`src/rtl/hazard_stall_ctrl.sv`:
```
// Pipeline stall/flush producer: load-use bubbles, dmem wait freezes and branch flushes
// for the 5-stage core. It also keeps a stall-cycle statistic and a memory-wait watchdog.
module hazard_stall_ctrl #(
  parameter int WAIT_LIMIT = 64,
  parameter int CNT_W      = 16
) (
  input  logic             clk,
  input  logic             reset,
  input  logic [4:0]       id_rs1,
  input  logic [4:0]       id_rs2,
  input  logic             id_use_rs1,
  input  logic             id_use_rs2,
  input  logic [4:0]       ex_rd,
  input  logic             ex_is_load,
  input  logic             ex_branch_taken,
  input  logic             mem_req,
  input  logic             mem_ready,
  output logic             stall_pc,
  output logic             stall_ifid,
  output logic             stall_idex,
  output logic             stall_exmem,
  output logic             flush_ifid,
  output logic             flush_idex,
  output logic             in_mem_wait,
  output logic             mem_timeout,
  output logic [CNT_W-1:0] stall_cycles
);

  localparam int WCW = $clog2(WAIT_LIMIT + 2);
  localparam logic [WCW-1:0] WAIT_MAX = WCW'(WAIT_LIMIT + 1);

  typedef enum logic [0:0] {
    ST_RUN      = 1'b0,
    ST_MEM_WAIT = 1'b1
  } state_e;

  state_e           state_q, state_d;
  logic [WCW-1:0]   wait_cnt_q, wait_cnt_d;
  logic             mem_timeout_q, mem_timeout_d;
  logic [CNT_W-1:0] stall_cnt_q, stall_cnt_d;

  logic lu_s;
  logic mw_s;
  logic stall_pc_s, stall_ifid_s, stall_idex_s, stall_exmem_s;
  logic flush_ifid_s, flush_idex_s;

  // Hazard detection terms; writes to x0 never create a dependency
  always_comb begin
    mw_s = mem_req & ~mem_ready;
    lu_s = ex_is_load & (ex_rd != 5'd0) &
           ((id_use_rs1 & (id_rs1 == ex_rd)) | (id_use_rs2 & (id_rs2 == ex_rd)));
  end

  // Stall/flush controls: state-independent priority, so a release cycle out of the
  // wait state evaluates branch and load-use exactly as the run state does
  always_comb begin
    stall_pc_s    = 1'b0;
    stall_ifid_s  = 1'b0;
    stall_idex_s  = 1'b0;
    stall_exmem_s = 1'b0;
    flush_ifid_s  = 1'b0;
    flush_idex_s  = 1'b0;
    if (!reset) begin
      stall_pc_s    = 1'b0;
      flush_ifid_s  = 1'b0;
    end else if (mw_s) begin
      stall_pc_s    = 1'b1;
      stall_ifid_s  = 1'b1;
      stall_idex_s  = 1'b1;
      stall_exmem_s = 1'b1;
    end else if (ex_branch_taken) begin
      flush_ifid_s  = 1'b1;
      flush_idex_s  = 1'b1;
    end else if (lu_s) begin
      stall_pc_s    = 1'b1;
      stall_ifid_s  = 1'b1;
      flush_idex_s  = 1'b1;
    end else begin
      stall_pc_s    = 1'b0;
      flush_ifid_s  = 1'b0;
    end
  end

  // Next state, wait-counter, watchdog and statistics update
  always_comb begin
    state_d       = state_q;
    wait_cnt_d    = wait_cnt_q;
    stall_cnt_d   = stall_cnt_q;
    case (state_q)
      ST_RUN: begin
        if (mw_s) begin
          state_d    = ST_MEM_WAIT;
          wait_cnt_d = WCW'(1);
        end else begin
          state_d    = ST_RUN;
          wait_cnt_d = '0;
        end
      end
      ST_MEM_WAIT: begin
        if (mw_s) begin
          state_d = ST_MEM_WAIT;
          if (wait_cnt_q != WAIT_MAX) begin
            wait_cnt_d = wait_cnt_q + WCW'(1);
          end else begin
            wait_cnt_d = wait_cnt_q;
          end
        end else begin
          state_d    = ST_RUN;
          wait_cnt_d = '0;
        end
      end
      default: begin
        state_d    = ST_RUN;
        wait_cnt_d = '0;
      end
    endcase
    mem_timeout_d = mem_timeout_q | (wait_cnt_d == WAIT_MAX);
    if (stall_pc_s && (stall_cnt_q != {CNT_W{1'b1}})) begin
      stall_cnt_d = stall_cnt_q + CNT_W'(1);
    end else begin
      stall_cnt_d = stall_cnt_q;
    end
  end

  // State register; reset aborts any wait in progress
  always_ff @(posedge clk or negedge reset) begin
    if (!reset) begin
      state_q       <= ST_RUN;
      wait_cnt_q    <= '0;
      mem_timeout_q <= 1'b0;
      stall_cnt_q   <= '0;
    end else begin
      state_q       <= state_d;
      wait_cnt_q    <= wait_cnt_d;
      mem_timeout_q <= mem_timeout_d;
      stall_cnt_q   <= stall_cnt_d;
    end
  end

  assign stall_pc     = stall_pc_s;
  assign stall_ifid   = stall_ifid_s;
  assign stall_idex   = stall_idex_s;
  assign stall_exmem  = stall_exmem_s;
  assign flush_ifid   = flush_ifid_s;
  assign flush_idex   = flush_idex_s;
  assign in_mem_wait  = (state_q == ST_MEM_WAIT);
  assign mem_timeout  = mem_timeout_q;
  assign stall_cycles = stall_cnt_q;

endmodule

```
`config.mk`:
```
export PLATFORM = asap7
export DESIGN_NAME = hazard_stall_ctrl
export DESIGN_NICKNAME = d
export VERILOG_FILES = /design/src/rtl/hazard_stall_ctrl.sv
export SDC_FILE = /design/constraint.sdc
export NUM_CORES = 1
export LEC_CHECK = 0
export ABC_AREA = 1
export BUFFER_PORTS_ARGS = -buffer_cell BUFx3_ASAP7_75t_R
export CAP_MARGIN = 20
export CORE_AREA = 3 3 10.1 10.3
export CORNER = TC
export DETAILED_ROUTE_END_ITERATION = 10
export DIE_AREA = 0 0 13.1 13.3
export PLACE_DENSITY = 0.86
export SYNTH_ARGS = -nofsm -noshare
export SYNTH_HDL_FRONTEND = slang
export SYNTH_SLANG_ARGS = --single-unit
```
`constraint.sdc`:
```
# times in ps, capacitances in fF
create_clock -name clk -period 680 [get_ports clk]
set_clock_uncertainty 20 [all_clocks]
set_input_delay 68 -clock clk [delete_from_list [all_inputs] [get_ports clk]]
set_output_delay 68 -clock clk [all_outputs]
set_load 2 [all_outputs]
```
==> results_tabular.tex, run 1 <==
\begin{tabular}{lr}
\hline
Metric & Value \\
\hline
\multicolumn{2}{l}{\textbf{Status}} \\
Run status & finished, final reports clean \\
\multicolumn{2}{l}{\textbf{Worst setup path}} \\
Peak per-stage delay on the critical path & 87 ps \\
Stages on the worst setup path & 8 \\
Arrival time of data at the critical path endpoint & 371 ps \\
WP data required & 700 ps \\
Capture point of the worst reg-to-reg path & stall\_cycles[0] \\
Startpoint type of the worst setup path & register \\
Cell-by-cell listing of the critical path & NOR2x2 > NAND2x2 > NOR3x2 > NAND3x2 > NOR2x2 > NAND3x1 > NAND2x2 > XOR2x2 \\
Sort of element at the end of the critical path & register \\
Largest delay contributor family on the critical path & simple AND/OR/NAND/NOR gates \\
Critical path buffers and inverters & 0 \\
Slowest stage cell, crit path & DFFASRHQNx1\_ASAP7\_75t\_R \\
Reg-to-reg setup timing slack & 329 ps \\
Depth of the worst register-to-register path & 8 \\
Type of the setup path with the least slack & reg2reg \\
Highest net fanout along the worst path & 13 \\
Reg2Reg Launch Point & stall\_cycles[0] \\
\multicolumn{2}{l}{\textbf{Timing}} \\
Slack of the critical path & 328.5 ps \\
Post-route setup TNS & 0 ps \\
Worst slew slack as a fraction of its limit & 0.5436 \\
Setup-violating endpoint count in the final report & 0 \\
Post-route clock period utilization & 0.5169 \\
Achievable Freq & 2845 MHz \\
Pins over their slew limit & 0 \\
Worst hold margin & 11.73 ps \\
Unrepaired setup endpoints after global routing & false \\
Hold violation count in the final report & 0 \\
Post-layout minimum cycle time & 351.5 ps \\
Slew at the pin closest to its max-slew limit & 146.1 ps \\
\multicolumn{2}{l}{\textbf{Global route}} \\
Number of global-route vias before repair & 1,890 \\
Maximum number of pins on one net before global-route repair & 28 \\
All-layer global routing usage & 0.03964 \\
Global-route wire length before repair & 886 um \\
Gr ovfl total & 0 \\
\multicolumn{2}{l}{\textbf{Synthesis}} \\
Post-synth top flop & DFFASRHQNx1\_ASAP7\_75t\_R \\
Most frequent cells after synthesis & INVx1\_ASAP7\_75t\_R, OAI21x1\_ASAP7\_75t\_R, DFFASRHQNx1\_ASAP7\_75t\_R \\
Library cell occupying the most area in the post-synthesis netlist & DFFASRHQNx1\_ASAP7\_75t\_R \\
Cells taking the most area after synthesis & DFFASRHQNx1\_ASAP7\_75t\_R, OAI21x1\_ASAP7\_75t\_R, XOR2x2\_ASAP7\_75t\_R, NOR2x1\_ASAP7\_75t\_R, INVx1\_ASAP7\_75t\_R \\
Most frequently used cell type in the post-synthesis netlist & INVx1\_ASAP7\_75t\_R \\
Number of different library cells in the post-synthesis netlist & 27 \\
Proportion of synthesized flip-flops having asynchronous set or reset & 1.000 \\
Number of instances in the synthesized netlist & 209 \\
Post-Synthesis Mean Instance Area & 0.1348 sq um \\
Top cell type's share of synthesized area & 0.3363 \\
Part of the Yosys area used for sequential elements & 0.3363 \\
Synthesis Warnings & 1 \\
Number of register bits inferred by synthesis & 25 \\
Synthesized area & 28.18 sq um \\
\multicolumn{2}{l}{\textbf{Drt}} \\
Vias & 1,884 \\
Detailed Route WL & 567 um \\
Via density per instance & 5.692 \\
Wirelength per Cell & 1.713 um \\
Initial DRC Count & 27 \\
Post-detailed-route count of antenna-violating nets & 0 \\
Total DRC errors in the routed layout & 0 \\
Iteration count of the initial detailed-routing pass & 4 \\
\multicolumn{2}{l}{\textbf{Die}} \\
Total core area & 49.66 sq um \\
Initial Utilization & 0.5675 \\
Ports placed on the boundary & 47 \\
Num rows & 26 \\
Die Height & 13.30 um \\
DIE AREA & 174.2 sq um \\
Die Width & 13.10 um \\
\multicolumn{2}{l}{\textbf{Layout}} \\
Final instance area & 34.63 sq um \\
Final core utilization & 0.6973 \\
Number of standard cells in the final layout excluding fillers & 331 \\
Total number of nets in the final design & 303 \\
Synth-to-layout area growth & 22.87\% \\
\# diodes & 0 \\
Proportion of layout cells with a drive suffix above 1 & 0.3333 \\
\multicolumn{2}{l}{\textbf{CTS}} \\
CTS tree & built \\
Clock latency of the later-clocked register in the worst-skew pair & 50 ps \\
Number of clock sinks & 25 \\
Inserted Clock Buffers & 3 \\
Clock transition at the register clock pins on the worst setup and hold paths after CTS & 43 ps \\
Number of levels the H-tree was split into & 1 \\
Buffer levels on the longest clock path & 2 \\
Buffer type at the clock tree root & BUFx2\_ASAP7\_75t\_R \\
Number of gates given a new drive strength after cts & 0 \\
\multicolumn{2}{l}{\textbf{Run}} \\
Max-cap violation count & 0 \\
\multicolumn{2}{l}{\textbf{Power and ir drop}} \\
Internal cell power & 68.28 uW \\
Switching share of power & 0.4047 \\
Leak pwr & 26.10 nW \\
Net load switching power & 46.44 uW \\
Total design power & 114.7 uW \\
Share of total power in the clock network & 0.165 \\
Worst VDD drop & 0.9152 mV \\
Part of the total power dissipated in combinational logic & 0.447 \\
Pwr per Cell Area & 3314 nW/um\^{}2 \\
Sequential fraction of design power & 0.388 \\
\multicolumn{2}{l}{\textbf{Placement}} \\
Post-place setup slack & 326.1 ps \\
Dpl cells & 325 \\
Area after detailed placement & 34.19 sq um \\
HPWL after detailed placement & 488.1 um \\
Port bufs & 46 \\
Routability Congestion & 0.5319 \\
\multicolumn{2}{l}{\textbf{Hold path}} \\
Min-delay worst type & in2async \\
\hline
\end{tabular}
==> cell type report <==
class | instances | area [sq um]
clock buffers | 4 | 0.2916
fillers | 287 | 15.03
inverters | 42 | 1.852
multi-input cells | 135 | 16.23
flip-flops and latches | 25 | 9.477
well taps | 52 | 1.516
tie cells | 25 | 1.094
repair buffers | 48 | 4.170
==> power by group through the flow <==
stage	Combinational (mW)	Clock [mW]	Sequential, mW
2_1_floorplan	0.0360	0	0.0449
3_3_place_gp	0.0514	0	0.0455
3_5_place_dp	0.0519	0	0.0458
4_1_cts	0.0522	0.0193	0.0445
5_1_grt	0.0544	0.0205	0.0450
6_report	0.0513	0.0189	0.0445
==> worst reg2reg max path, stage by stage, from the launching register on <==
cell and delay (ps):
DFFASRHQNx1_ASAP7_75t_R 87, NOR2x2_ASAP7_75t_R 26, NAND2x2_ASAP7_75t_R 28, NOR3x2_ASAP7_75t_R 23, NAND3x2_ASAP7_75t_R 27, NOR2x2_ASAP7_75t_R 20, NAND3x1_ASAP7_75t_R 26, NAND2x2_ASAP7_75t_R 37
XOR2x2_ASAP7_75t_R 48
==> registers in the layout, summed over array words and instances, names as in the netlist <==
register and count:
mem_timeout 1, stall_cycles 16, wait_cnt_q 7, in_mem_wait 1
==> worst max path at each step <==
stage / startpoint / end / slack [ps]
after global routing: stall_cycles[0] / stall_cycles[0] / 316
after CTS: stall_cycles[0] / stall_cycles[0] / 329
after global placement: ex_rd[2] / stall_cycles[9] / 328
after floorplan: stall_cycles[0] / stall_cycles[10] / 361
after detailed placement: ex_rd[3] / stall_cycles[13] / 326
final: stall_cycles[0] / stall_cycles[0] / 329
==> cells by family after synthesis <==
group           after synthesis  synth area share
xor+xnor                     24            0.1371
simple gates                 63            0.2431
buf+inv                      48           0.08639
other cells                   1          0.001552
flops                        25            0.3363
compound gates               48            0.1956
==> timing repair <==
item | in CTS | in global routing
endpoints found under the hold margin | 18 | 1
hold buffers | 1 | 1
setup endpoints to repair | 0 | 0
setup buffers | 0 | 0
==> placed cells by master (no fill, tap or decap) <==
master                   Yosys  final
NAND2x1_ASAP7_75t_R         12     12
XNOR2x2_ASAP7_75t_R          9      9
AND3x1_ASAP7_75t_R           4      4
OA21x2_ASAP7_75t_R           4      4
AOI21x1_ASAP7_75t_R          9      9
OAI21x1_ASAP7_75t_R         30     30
AOI22x1_ASAP7_75t_R          2      2
NAND3x2_ASAP7_75t_R          2      2
OR3x1_ASAP7_75t_R            4      4
NOR2x1_ASAP7_75t_R          24     24
XOR2x2_ASAP7_75t_R          14     14
BUFx3_ASAP7_75t_R            0     46
XOR2x1_ASAP7_75t_R           1      1
AO21x1_ASAP7_75t_R           3      3
INVx1_ASAP7_75t_R           41     41
AND2x2_ASAP7_75t_R           3      3
INVx2_ASAP7_75t_R            1      1
DFFASRHQNx1_ASAP7_75t_R     25     25
NAND3x1_ASAP7_75t_R          4      4
NOR3x2_ASAP7_75t_R           1      1
OR4x1_ASAP7_75t_R            1      1
OR2x2_ASAP7_75t_R            1      1
BUFx2_ASAP7_75t_R            4      6
NAND2x2_ASAP7_75t_R          2      2
NOR2x2_ASAP7_75t_R           4      4
NOR3x1_ASAP7_75t_R           1      1
TIEHIx1_ASAP7_75t_R          1     25
==> per-layer routing <==
layer / global-route usage / wire length, um
M2: 0.06757 / 169
M3: 0.08040 / 278
M4: 0.02788 / 75
M5: 0.01829 / 44
M6: 0 / 0
M7: 0 / 0
(Power assumes the default switching activity.)
==> run 2, diff against run 1 <==
Settings changed: CORE_AREA 3 3 10.1 10.3 to 3 3 10.7 10.9, DIE_AREA 0 0 13.1 13.3 to 0 0 13.7 13.9, PLACE_DENSITY 0.86 to 0.79.
Clock period 680 ps to 291 ps, I/O delays scaled along.
==> run 2 against run 1 <==
Net effect:
- largest power group unchanged
- final cell count is 9.4% higher
- first-iteration DRC count is 78% higher
- global-route usage hardly changed
- count of clock-buffer cells in the layout stayed put
- utilization is 5.3 points lower
- flip-flop and latch count stayed put
- the run now ends with negative setup slack unresolved
- critical path type unchanged
- hold slack worse by 7.4 ps
- fmax is 18% higher
- via count is 5.1% higher
- design area is 7.9% higher
- sequential power is 120% higher
==> results_tabular.tex, run 2 (synthesis results as in run 1) <==
\begin{tabular}{lr}
\hline
Metric & Value \\
\hline
\multicolumn{2}{l}{\textbf{Timing}} \\
Hold violation count in the final report & 0 (unchanged) \\
Post-route clock period utilization & 1.026 (+0.5088) \\
Post-layout minimum cycle time & 298.5 ps (-53.01 ps) \\
Post-route setup TNS & -49.39 ps (-49.39 ps) \\
Unrepaired setup endpoints after global routing & true \\
Worst slew slack as a fraction of its limit & 0.7657 (+0.2221) \\
Achievable Freq & 3350 MHz (+18\%) \\
Setup-violating endpoint count in the final report & 14 (+14) \\
Slew at the pin closest to its max-slew limit & 74.98 ps (-71.07 ps) \\
Pins over their slew limit & 0 (unchanged) \\
Slack of the critical path & -7.485 ps (-336.0 ps) \\
\multicolumn{2}{l}{\textbf{Worst setup path}} \\
Reg-to-reg setup timing slack & -7 ps (-336 ps) \\
WP data required & 306 ps (-394 ps) \\
Highest net fanout along the worst path & 3 (-10) \\
Sort of element at the end of the critical path & register \\
Crit path launch & stall\_cycles[0] \\
Type of the setup path with the least slack & reg2reg \\
Startpoint type of the worst setup path & register \\
Depth of the worst register-to-register path & 9 (+1) \\
Arrival time of data at the critical path endpoint & 313 ps (-58 ps) \\
Reg2Reg Launch Point & stall\_cycles[0] \\
\multicolumn{2}{l}{\textbf{Global route}} \\
Maximum number of pins on one net before global-route repair & 26 (-7.1\%) \\
Global-route wire length before repair & 976 um (+10\%) \\
Number of global-route vias before repair & 2,024 (+7.1\%) \\
All-layer global routing usage & 0.03955 (-0.00009410) \\
Gr ovfl total & 0 (unchanged) \\
\multicolumn{2}{l}{\textbf{Drt}} \\
Vias & 1,981 (+5.1\%) \\
Wirelength per Cell & 1.680 um (-2.0\%) \\
Detailed Route WL & 608 um (+7.2\%) \\
Post-detailed-route count of antenna-violating nets & 0 (unchanged) \\
Via density per instance & 5.472 (-3.9\%) \\
Total DRC errors in the routed layout & 0 (unchanged) \\
Iteration count of the initial detailed-routing pass & 2 (-2) \\
Initial DRC Count & 48 (+78\%) \\
\multicolumn{2}{l}{\textbf{Die}} \\
Num rows & 28 (+7.7\%) \\
Initial Utilization & 0.4862 (-0.08137) \\
DIE AREA & 190.4 sq um (+9.3\%) \\
Die Height & 13.90 um (+4.5\%) \\
Ports placed on the boundary & 47 (unchanged) \\
Die Width & 13.70 um (+4.6\%) \\
Total core area & 57.97 sq um (+17\%) \\
\multicolumn{2}{l}{\textbf{Power and ir drop}} \\
Pwr per Cell Area & 7660 nW/um\^{}2 (+130\%) \\
Leak pwr & 30.61 nW (+17\%) \\
Worst VDD drop & 2.450 mV (+170\%) \\
\multicolumn{2}{l}{\textbf{Status}} \\
Failing checks & negative setup slack \\
Run status & complete, but fails checks \\
\multicolumn{2}{l}{\textbf{Hold path}} \\
Number of cells on the worst hold path & 5 \\
Min-delay worst type & in2reg \\
Hold wc startpoint & mem\_req \\
\multicolumn{2}{l}{\textbf{Placement}} \\
Post-place setup slack & -12.15 ps (-338.3 ps) \\
HPWL after detailed placement & 526.1 um (+7.8\%) \\
Port bufs & 46 (unchanged) \\
Routability Congestion & 0.5269 (-0.94\%) \\
\multicolumn{2}{l}{\textbf{Layout}} \\
Most common cell after layout, fill and taps aside & BUFx3\_ASAP7\_75t\_R \\
\# diodes & 0 (unchanged) \\
Area of the multi-input gates & 16.50 sq um (+1.7\%) \\
Total number of nets in the final design & 330 (+8.9\%) \\
Fillers & 325 (+13\%) \\
Synth-to-layout area growth & 32.54\% \\
Reg area & 9.477 sq um (unchanged) \\
Final core utilization & 0.6444 (-0.05293) \\
Leading cell types in the layout, fill and taps excluded & BUFx3\_ASAP7\_75t\_R, INVx1\_ASAP7\_75t\_R, OAI21x1\_ASAP7\_75t\_R \\
Flip-flop count of the largest register, all copies and words added & 16 (unchanged) \\
Proportion of layout cells with a drive suffix above 1 & 0.3954 (+0.06209) \\
\multicolumn{2}{l}{\textbf{CTS}} \\
Number of clock sinks & 25 (unchanged) \\
Clock transition at the register clock pins on the worst setup and hold paths after CTS & 42 ps (about the same) \\
Buffer type at the clock tree root & BUFx2\_ASAP7\_75t\_R \\
Inserted Clock Buffers & 3 (unchanged) \\
CTS tree & built \\
Buffer levels on the longest clock path & 2 (unchanged) \\
Clock latency of the later-clocked register in the worst-skew pair & 51 ps (about the same) \\
Number of levels the H-tree was split into & 1 (unchanged) \\
\multicolumn{2}{l}{\textbf{Run}} \\
Max-cap violation count & 0 (unchanged) \\
\hline
\end{tabular}
-- run 2: cell types whose count changed in the layout (fill, tap and decap cells not counted), sizes merged --
cell / previous run / this run
NOR2: 28 / 29
BUF: 52 / 78
-- run 2: worst paths after layout --
check	endpoint
setup / recovery	stall_cycles[13]
hold / removal	in_mem_wait
setup reg to reg	stall_cycles[13]
hold reg to reg	mem_timeout
max in group asynchronous	stall_cycles[12]
min in group asynchronous	stall_cycles[4]
-- run 2: power by group --
group	switching [mW]	internal, mW	total, mW
sequential	0.0128	0.0870	0.0998
combinational	0.0686	0.0725	0.141
clock	0.0310	0.0141	0.0451
total	0.112	0.174	0.286
-- run 2: repair_timing --
item                                   in CTS  in global routing
resized for setup                           1                  0
pin swaps                                   9                  5
endpoints found under the hold margin      28                  0
setup buffers                               3                  1
gates cloned                                1                  0
hold buffers                                6                  0
setup endpoints to repair                  15                 15
-- run 2: layer usage --
metal | share of wire | wire, um | GRT usage
M7 | 0 | 0 | 0
M6 | 0 | 0 | 0
M5 | 0.030 | 18 | 0.01235
M4 | 0.20 | 123 | 0.03758
M3 | 0.45 | 272 | 0.07458
M2 | 0.32 | 193 | 0.07025
-- run 2: layout make-up --
| cell class | count | share of cell area |
|---|---|---|
| clock buffers | 4 | 0.007806 |
| inverters | 42 | 0.04957 |
| multi-input cells | 136 | 0.4418 |
| flip-flops and latches | 25 | 0.2537 |
| well taps | 56 | 0.04372 |
| tie cells | 25 | 0.02927 |
| repair buffers | 74 | 0.1741 |
-- run 2: worst max-delay path: stages (launching register included) --
cell,delay [ps]
DFFASRHQNx1_ASAP7_75t_R,74
NOR2x2_ASAP7_75t_R,21
NAND2x2_ASAP7_75t_R,22
NOR3x2_ASAP7_75t_R,21
NAND3x2_ASAP7_75t_R,22
BUFx3_ASAP7_75t_R,26
NOR2x1_ASAP7_75t_R,16
NAND2x1_ASAP7_75t_R,17
XOR2x2_ASAP7_75t_R,30
AOI21x1_ASAP7_75t_R,11
-- run 2: metrics by stage --
step                      instances  hold WS [ps]  instance area, sq um  total power, mW
after floorplan                 233        -12.06                 29.36           0.1892
after global routing            362         5.601                 37.35           0.2999
after global placement          347         25.99                 36.13           0.2399
after CTS                       361         3.382                 37.27           0.2873
after detailed placement        347         26.45                 36.13           0.2420
final                           362         4.298                 37.35           0.2861
==> run 3, diff against run 2 <==
Clock period 291 ps to 243 ps, I/O delays scaled along.
==> run 3 against run 2 <==
Net effect:
- the flow still finishes with violations (negative setup slack)
- non-clock buffer count grew 46
- die area is the same
- final cell count grew 13%
- largest cell class unchanged
- fmax shrank 0.34%
- count of clock-buffer cells in the layout shrank 1
==> results_tabular.tex, run 3 (synthesis results as in run 1) <==
\begin{tabular}{lr}
\hline
Metric & Value \\
\hline
\multicolumn{2}{l}{\textbf{Timing}} \\
Post-route clock period utilization & 1.233 (+0.2068) \\
Worst hold margin & 1.077 ps (-3.221 ps) \\
Achievable Freq & 3339 MHz (-0.34\%) \\
Slack of the critical path & -56.51 ps (-49.03 ps) \\
Unrepaired setup endpoints after global routing & true \\
Slew at the pin closest to its max-slew limit & 79.18 ps (+4.198 ps) \\
Hold violation count in the final report & 0 (unchanged) \\
Post-route setup TNS & -850.1 ps (-800.7 ps) \\
Post-layout minimum cycle time & 299.5 ps (+1.028 ps) \\
Pins over their slew limit & 0 (unchanged) \\
Worst slew slack as a fraction of its limit & 0.7526 (-0.01312) \\
Setup-violating endpoint count in the final report & 18 (+4) \\
\multicolumn{2}{l}{\textbf{CTS}} \\
Number of clock sinks & 25 (unchanged) \\
Buffer levels on the longest clock path & 2 (unchanged) \\
Clock transition at the register clock pins on the worst setup and hold paths after CTS & 48 ps (+6 ps) \\
Buffer type at the clock tree root & BUFx2\_ASAP7\_75t\_R \\
Clock latency of the later-clocked register in the worst-skew pair & 52 ps (about the same) \\
CTS tree & built \\
Number of levels the H-tree was split into & 1 (unchanged) \\
Inserted Clock Buffers & 3 (unchanged) \\
\multicolumn{2}{l}{\textbf{Worst setup path}} \\
Startpoint type of the worst setup path & register \\
Arrival time of data at the critical path endpoint & 315 ps (+2 ps) \\
Sort of element at the end of the critical path & register \\
Critical path buffers and inverters & 1 (unchanged) \\
Cell-by-cell listing of the critical path & NOR2x2 > NAND2x2 > NOR3x2 > NAND3x2 > NOR2x2 > NAND3x2 > NAND2x2 > BUFx6f > OAI21x1 \\
Slowest stage cell, crit path & DFFASRHQNx1\_ASAP7\_75t\_R \\
WP data required & 258 ps (-47 ps) \\
Largest delay contributor family on the critical path & simple AND/OR/NAND/NOR gates \\
Highest net fanout along the worst path & 6 (+3) \\
Type of the setup path with the least slack & reg2reg \\
Peak per-stage delay on the critical path & 78 ps (+3 ps) \\
\multicolumn{2}{l}{\textbf{Layout}} \\
Leading cell types in the layout, fill and taps excluded & BUFx3\_ASAP7\_75t\_R, INVx1\_ASAP7\_75t\_R, OAI21x1\_ASAP7\_75t\_R \\
Final instance area & 42.05 sq um (+13\%) \\
Flip-flop count of the largest register, all copies and words added & 16 (unchanged) \\
\# diodes & 0 (unchanged) \\
Synth-to-layout area growth & 49.20\% \\
Proportion of layout cells with a drive suffix above 1 & 0.4972 (+0.1017) \\
Final core utilization & 0.7254 (+0.08099) \\
Reg area & 9.477 sq um (unchanged) \\
Most common cell after layout, fill and taps aside & BUFx3\_ASAP7\_75t\_R \\
Fillers & 322 (-0.92\%) \\
Total number of nets in the final design & 376 (+14\%) \\
Area of the multi-input gates & 16.68 sq um (+1.1\%) \\
\multicolumn{2}{l}{\textbf{Drt}} \\
Wirelength per Cell & 1.610 um (-4.1\%) \\
Post-detailed-route count of antenna-violating nets & 0 (unchanged) \\
Iteration count of the initial detailed-routing pass & 4 (+2) \\
Detailed Route WL & 657 um (+8.1\%) \\
Vias & 2,205 (+11\%) \\
Initial DRC Count & 28 (-42\%) \\
Total DRC errors in the routed layout & 0 (unchanged) \\
Via density per instance & 5.404 (-1.2\%) \\
\multicolumn{2}{l}{\textbf{Die}} \\
Total core area & 57.97 sq um (unchanged) \\
Die Height & 13.90 um (unchanged) \\
Ports placed on the boundary & 47 (unchanged) \\
DIE AREA & 190.4 sq um (unchanged) \\
Initial Utilization & 0.4862 (unchanged) \\
Num rows & 28 (unchanged) \\
Die Width & 13.70 um (unchanged) \\
\multicolumn{2}{l}{\textbf{Power and ir drop}} \\
Worst VDD drop & 3.111 mV (+27\%) \\
Pwr per Cell Area & 8701 nW/um\^{}2 (+14\%) \\
Leak pwr & 40.35 nW (+32\%) \\
\multicolumn{2}{l}{\textbf{Global route}} \\
Global-route wire length before repair & 1.059 mm (+8.5\%) \\
Number of global-route vias before repair & 2,218 (+9.6\%) \\
Gr ovfl total & 0 (unchanged) \\
All-layer global routing usage & 0.04199 (+0.002441) \\
Maximum number of pins on one net before global-route repair & 26 (unchanged) \\
\multicolumn{2}{l}{\textbf{Placement}} \\
Post-place setup slack & -55.03 ps (-42.88 ps) \\
Port bufs & 46 (unchanged) \\
Area after detailed placement & 39.02 sq um (+8.0\%) \\
HPWL after detailed placement & 544.3 um (+3.5\%) \\
Routability Congestion & 0.5376 (+2.0\%) \\
\multicolumn{2}{l}{\textbf{Hold path}} \\
Min-delay worst type & in2reg \\
\multicolumn{2}{l}{\textbf{Status}} \\
Failing checks & negative setup slack \\
Run status & complete, but fails checks \\
\multicolumn{2}{l}{\textbf{Run}} \\
Max-cap violation count & 0 (unchanged) \\
\hline
\end{tabular}
## run 3: worst register-to-register path, stage by stage (launching register included)
cell                     delay (ps)
DFFASRHQNx1_ASAP7_75t_R          78
NOR2x2_ASAP7_75t_R               21
NAND2x2_ASAP7_75t_R              24
NOR3x2_ASAP7_75t_R               22
NAND3x2_ASAP7_75t_R              24
NOR2x2_ASAP7_75t_R               19
NAND3x2_ASAP7_75t_R              19
NAND2x2_ASAP7_75t_R              18
BUFx6f_ASAP7_75t_R               26
OAI21x1_ASAP7_75t_R              14
## run 3: layout make-up
cell class / count / area share
Clock inverter: 1 / 0.002080
Multi-Input combinational cell: 136 / 0.3967
Tie cell: 25 / 0.02601
Sequential cell: 25 / 0.2254
Tap cell: 56 / 0.03883
Clock buffer: 3 / 0.005201
Timing Repair Buffer: 120 / 0.2583
Inverter: 42 / 0.04750
## run 3: final timing paths
check / cells past startpoint / start / slack (ps) / endpoint
worst max-delay path: 9 / stall_cycles[1] / -57 / stall_cycles[11]
worst min-delay path: 4 / mem_req / 1 / wait_cnt_q[6]
worst min register to register: 1 / mem_timeout / 34 / mem_timeout
min in group asynchronous: 4 / reset / 1 / in_mem_wait
max in group asynchronous: 4 / reset / 172 / stall_cycles[12]
worst max register to register: 9 / stall_cycles[1] / -57 / stall_cycles[11]
## run 3: metrics by stage
stage	total power, mW	std cells
2_1_floorplan	0.2267	233
3_3_place_gp	0.2971	378
3_5_place_dp	0.2997	378
4_1_cts	0.3576	401
5_1_grt	0.3818	408
6_report	0.3658	408
## run 3: repair_timing
action / 4_1_cts / 5_1_grt
hold buffers: 7 / 0
cloned: 1 / 0
gates resized for setup: 7 / 9
setup buffers: 11 / 7
pin swaps: 19 / 5
setup endpoints to repair: 23 / 27
endpoints found under the hold margin: 29 / 0
## run 3: power by group
part	leakage (nW)	internal, mW	switching, mW
sequential	3.95	0.104	0.0123
clock	0.307	0.0150	0.0405
combinational	36.1	0.102	0.0924
## run 3: layer usage
layer | GRT usage | up-vias | wire length, um
M7 | 0 | - | 0
M6 | 0 | 0 | 0
M5 | 0.01172 | 0 | 26
M4 | 0.02864 | 23 | 91
M3 | 0.08881 | 108 | 330
M2 | 0.07468 | 1172 | 208
M1 | - | 902 | -
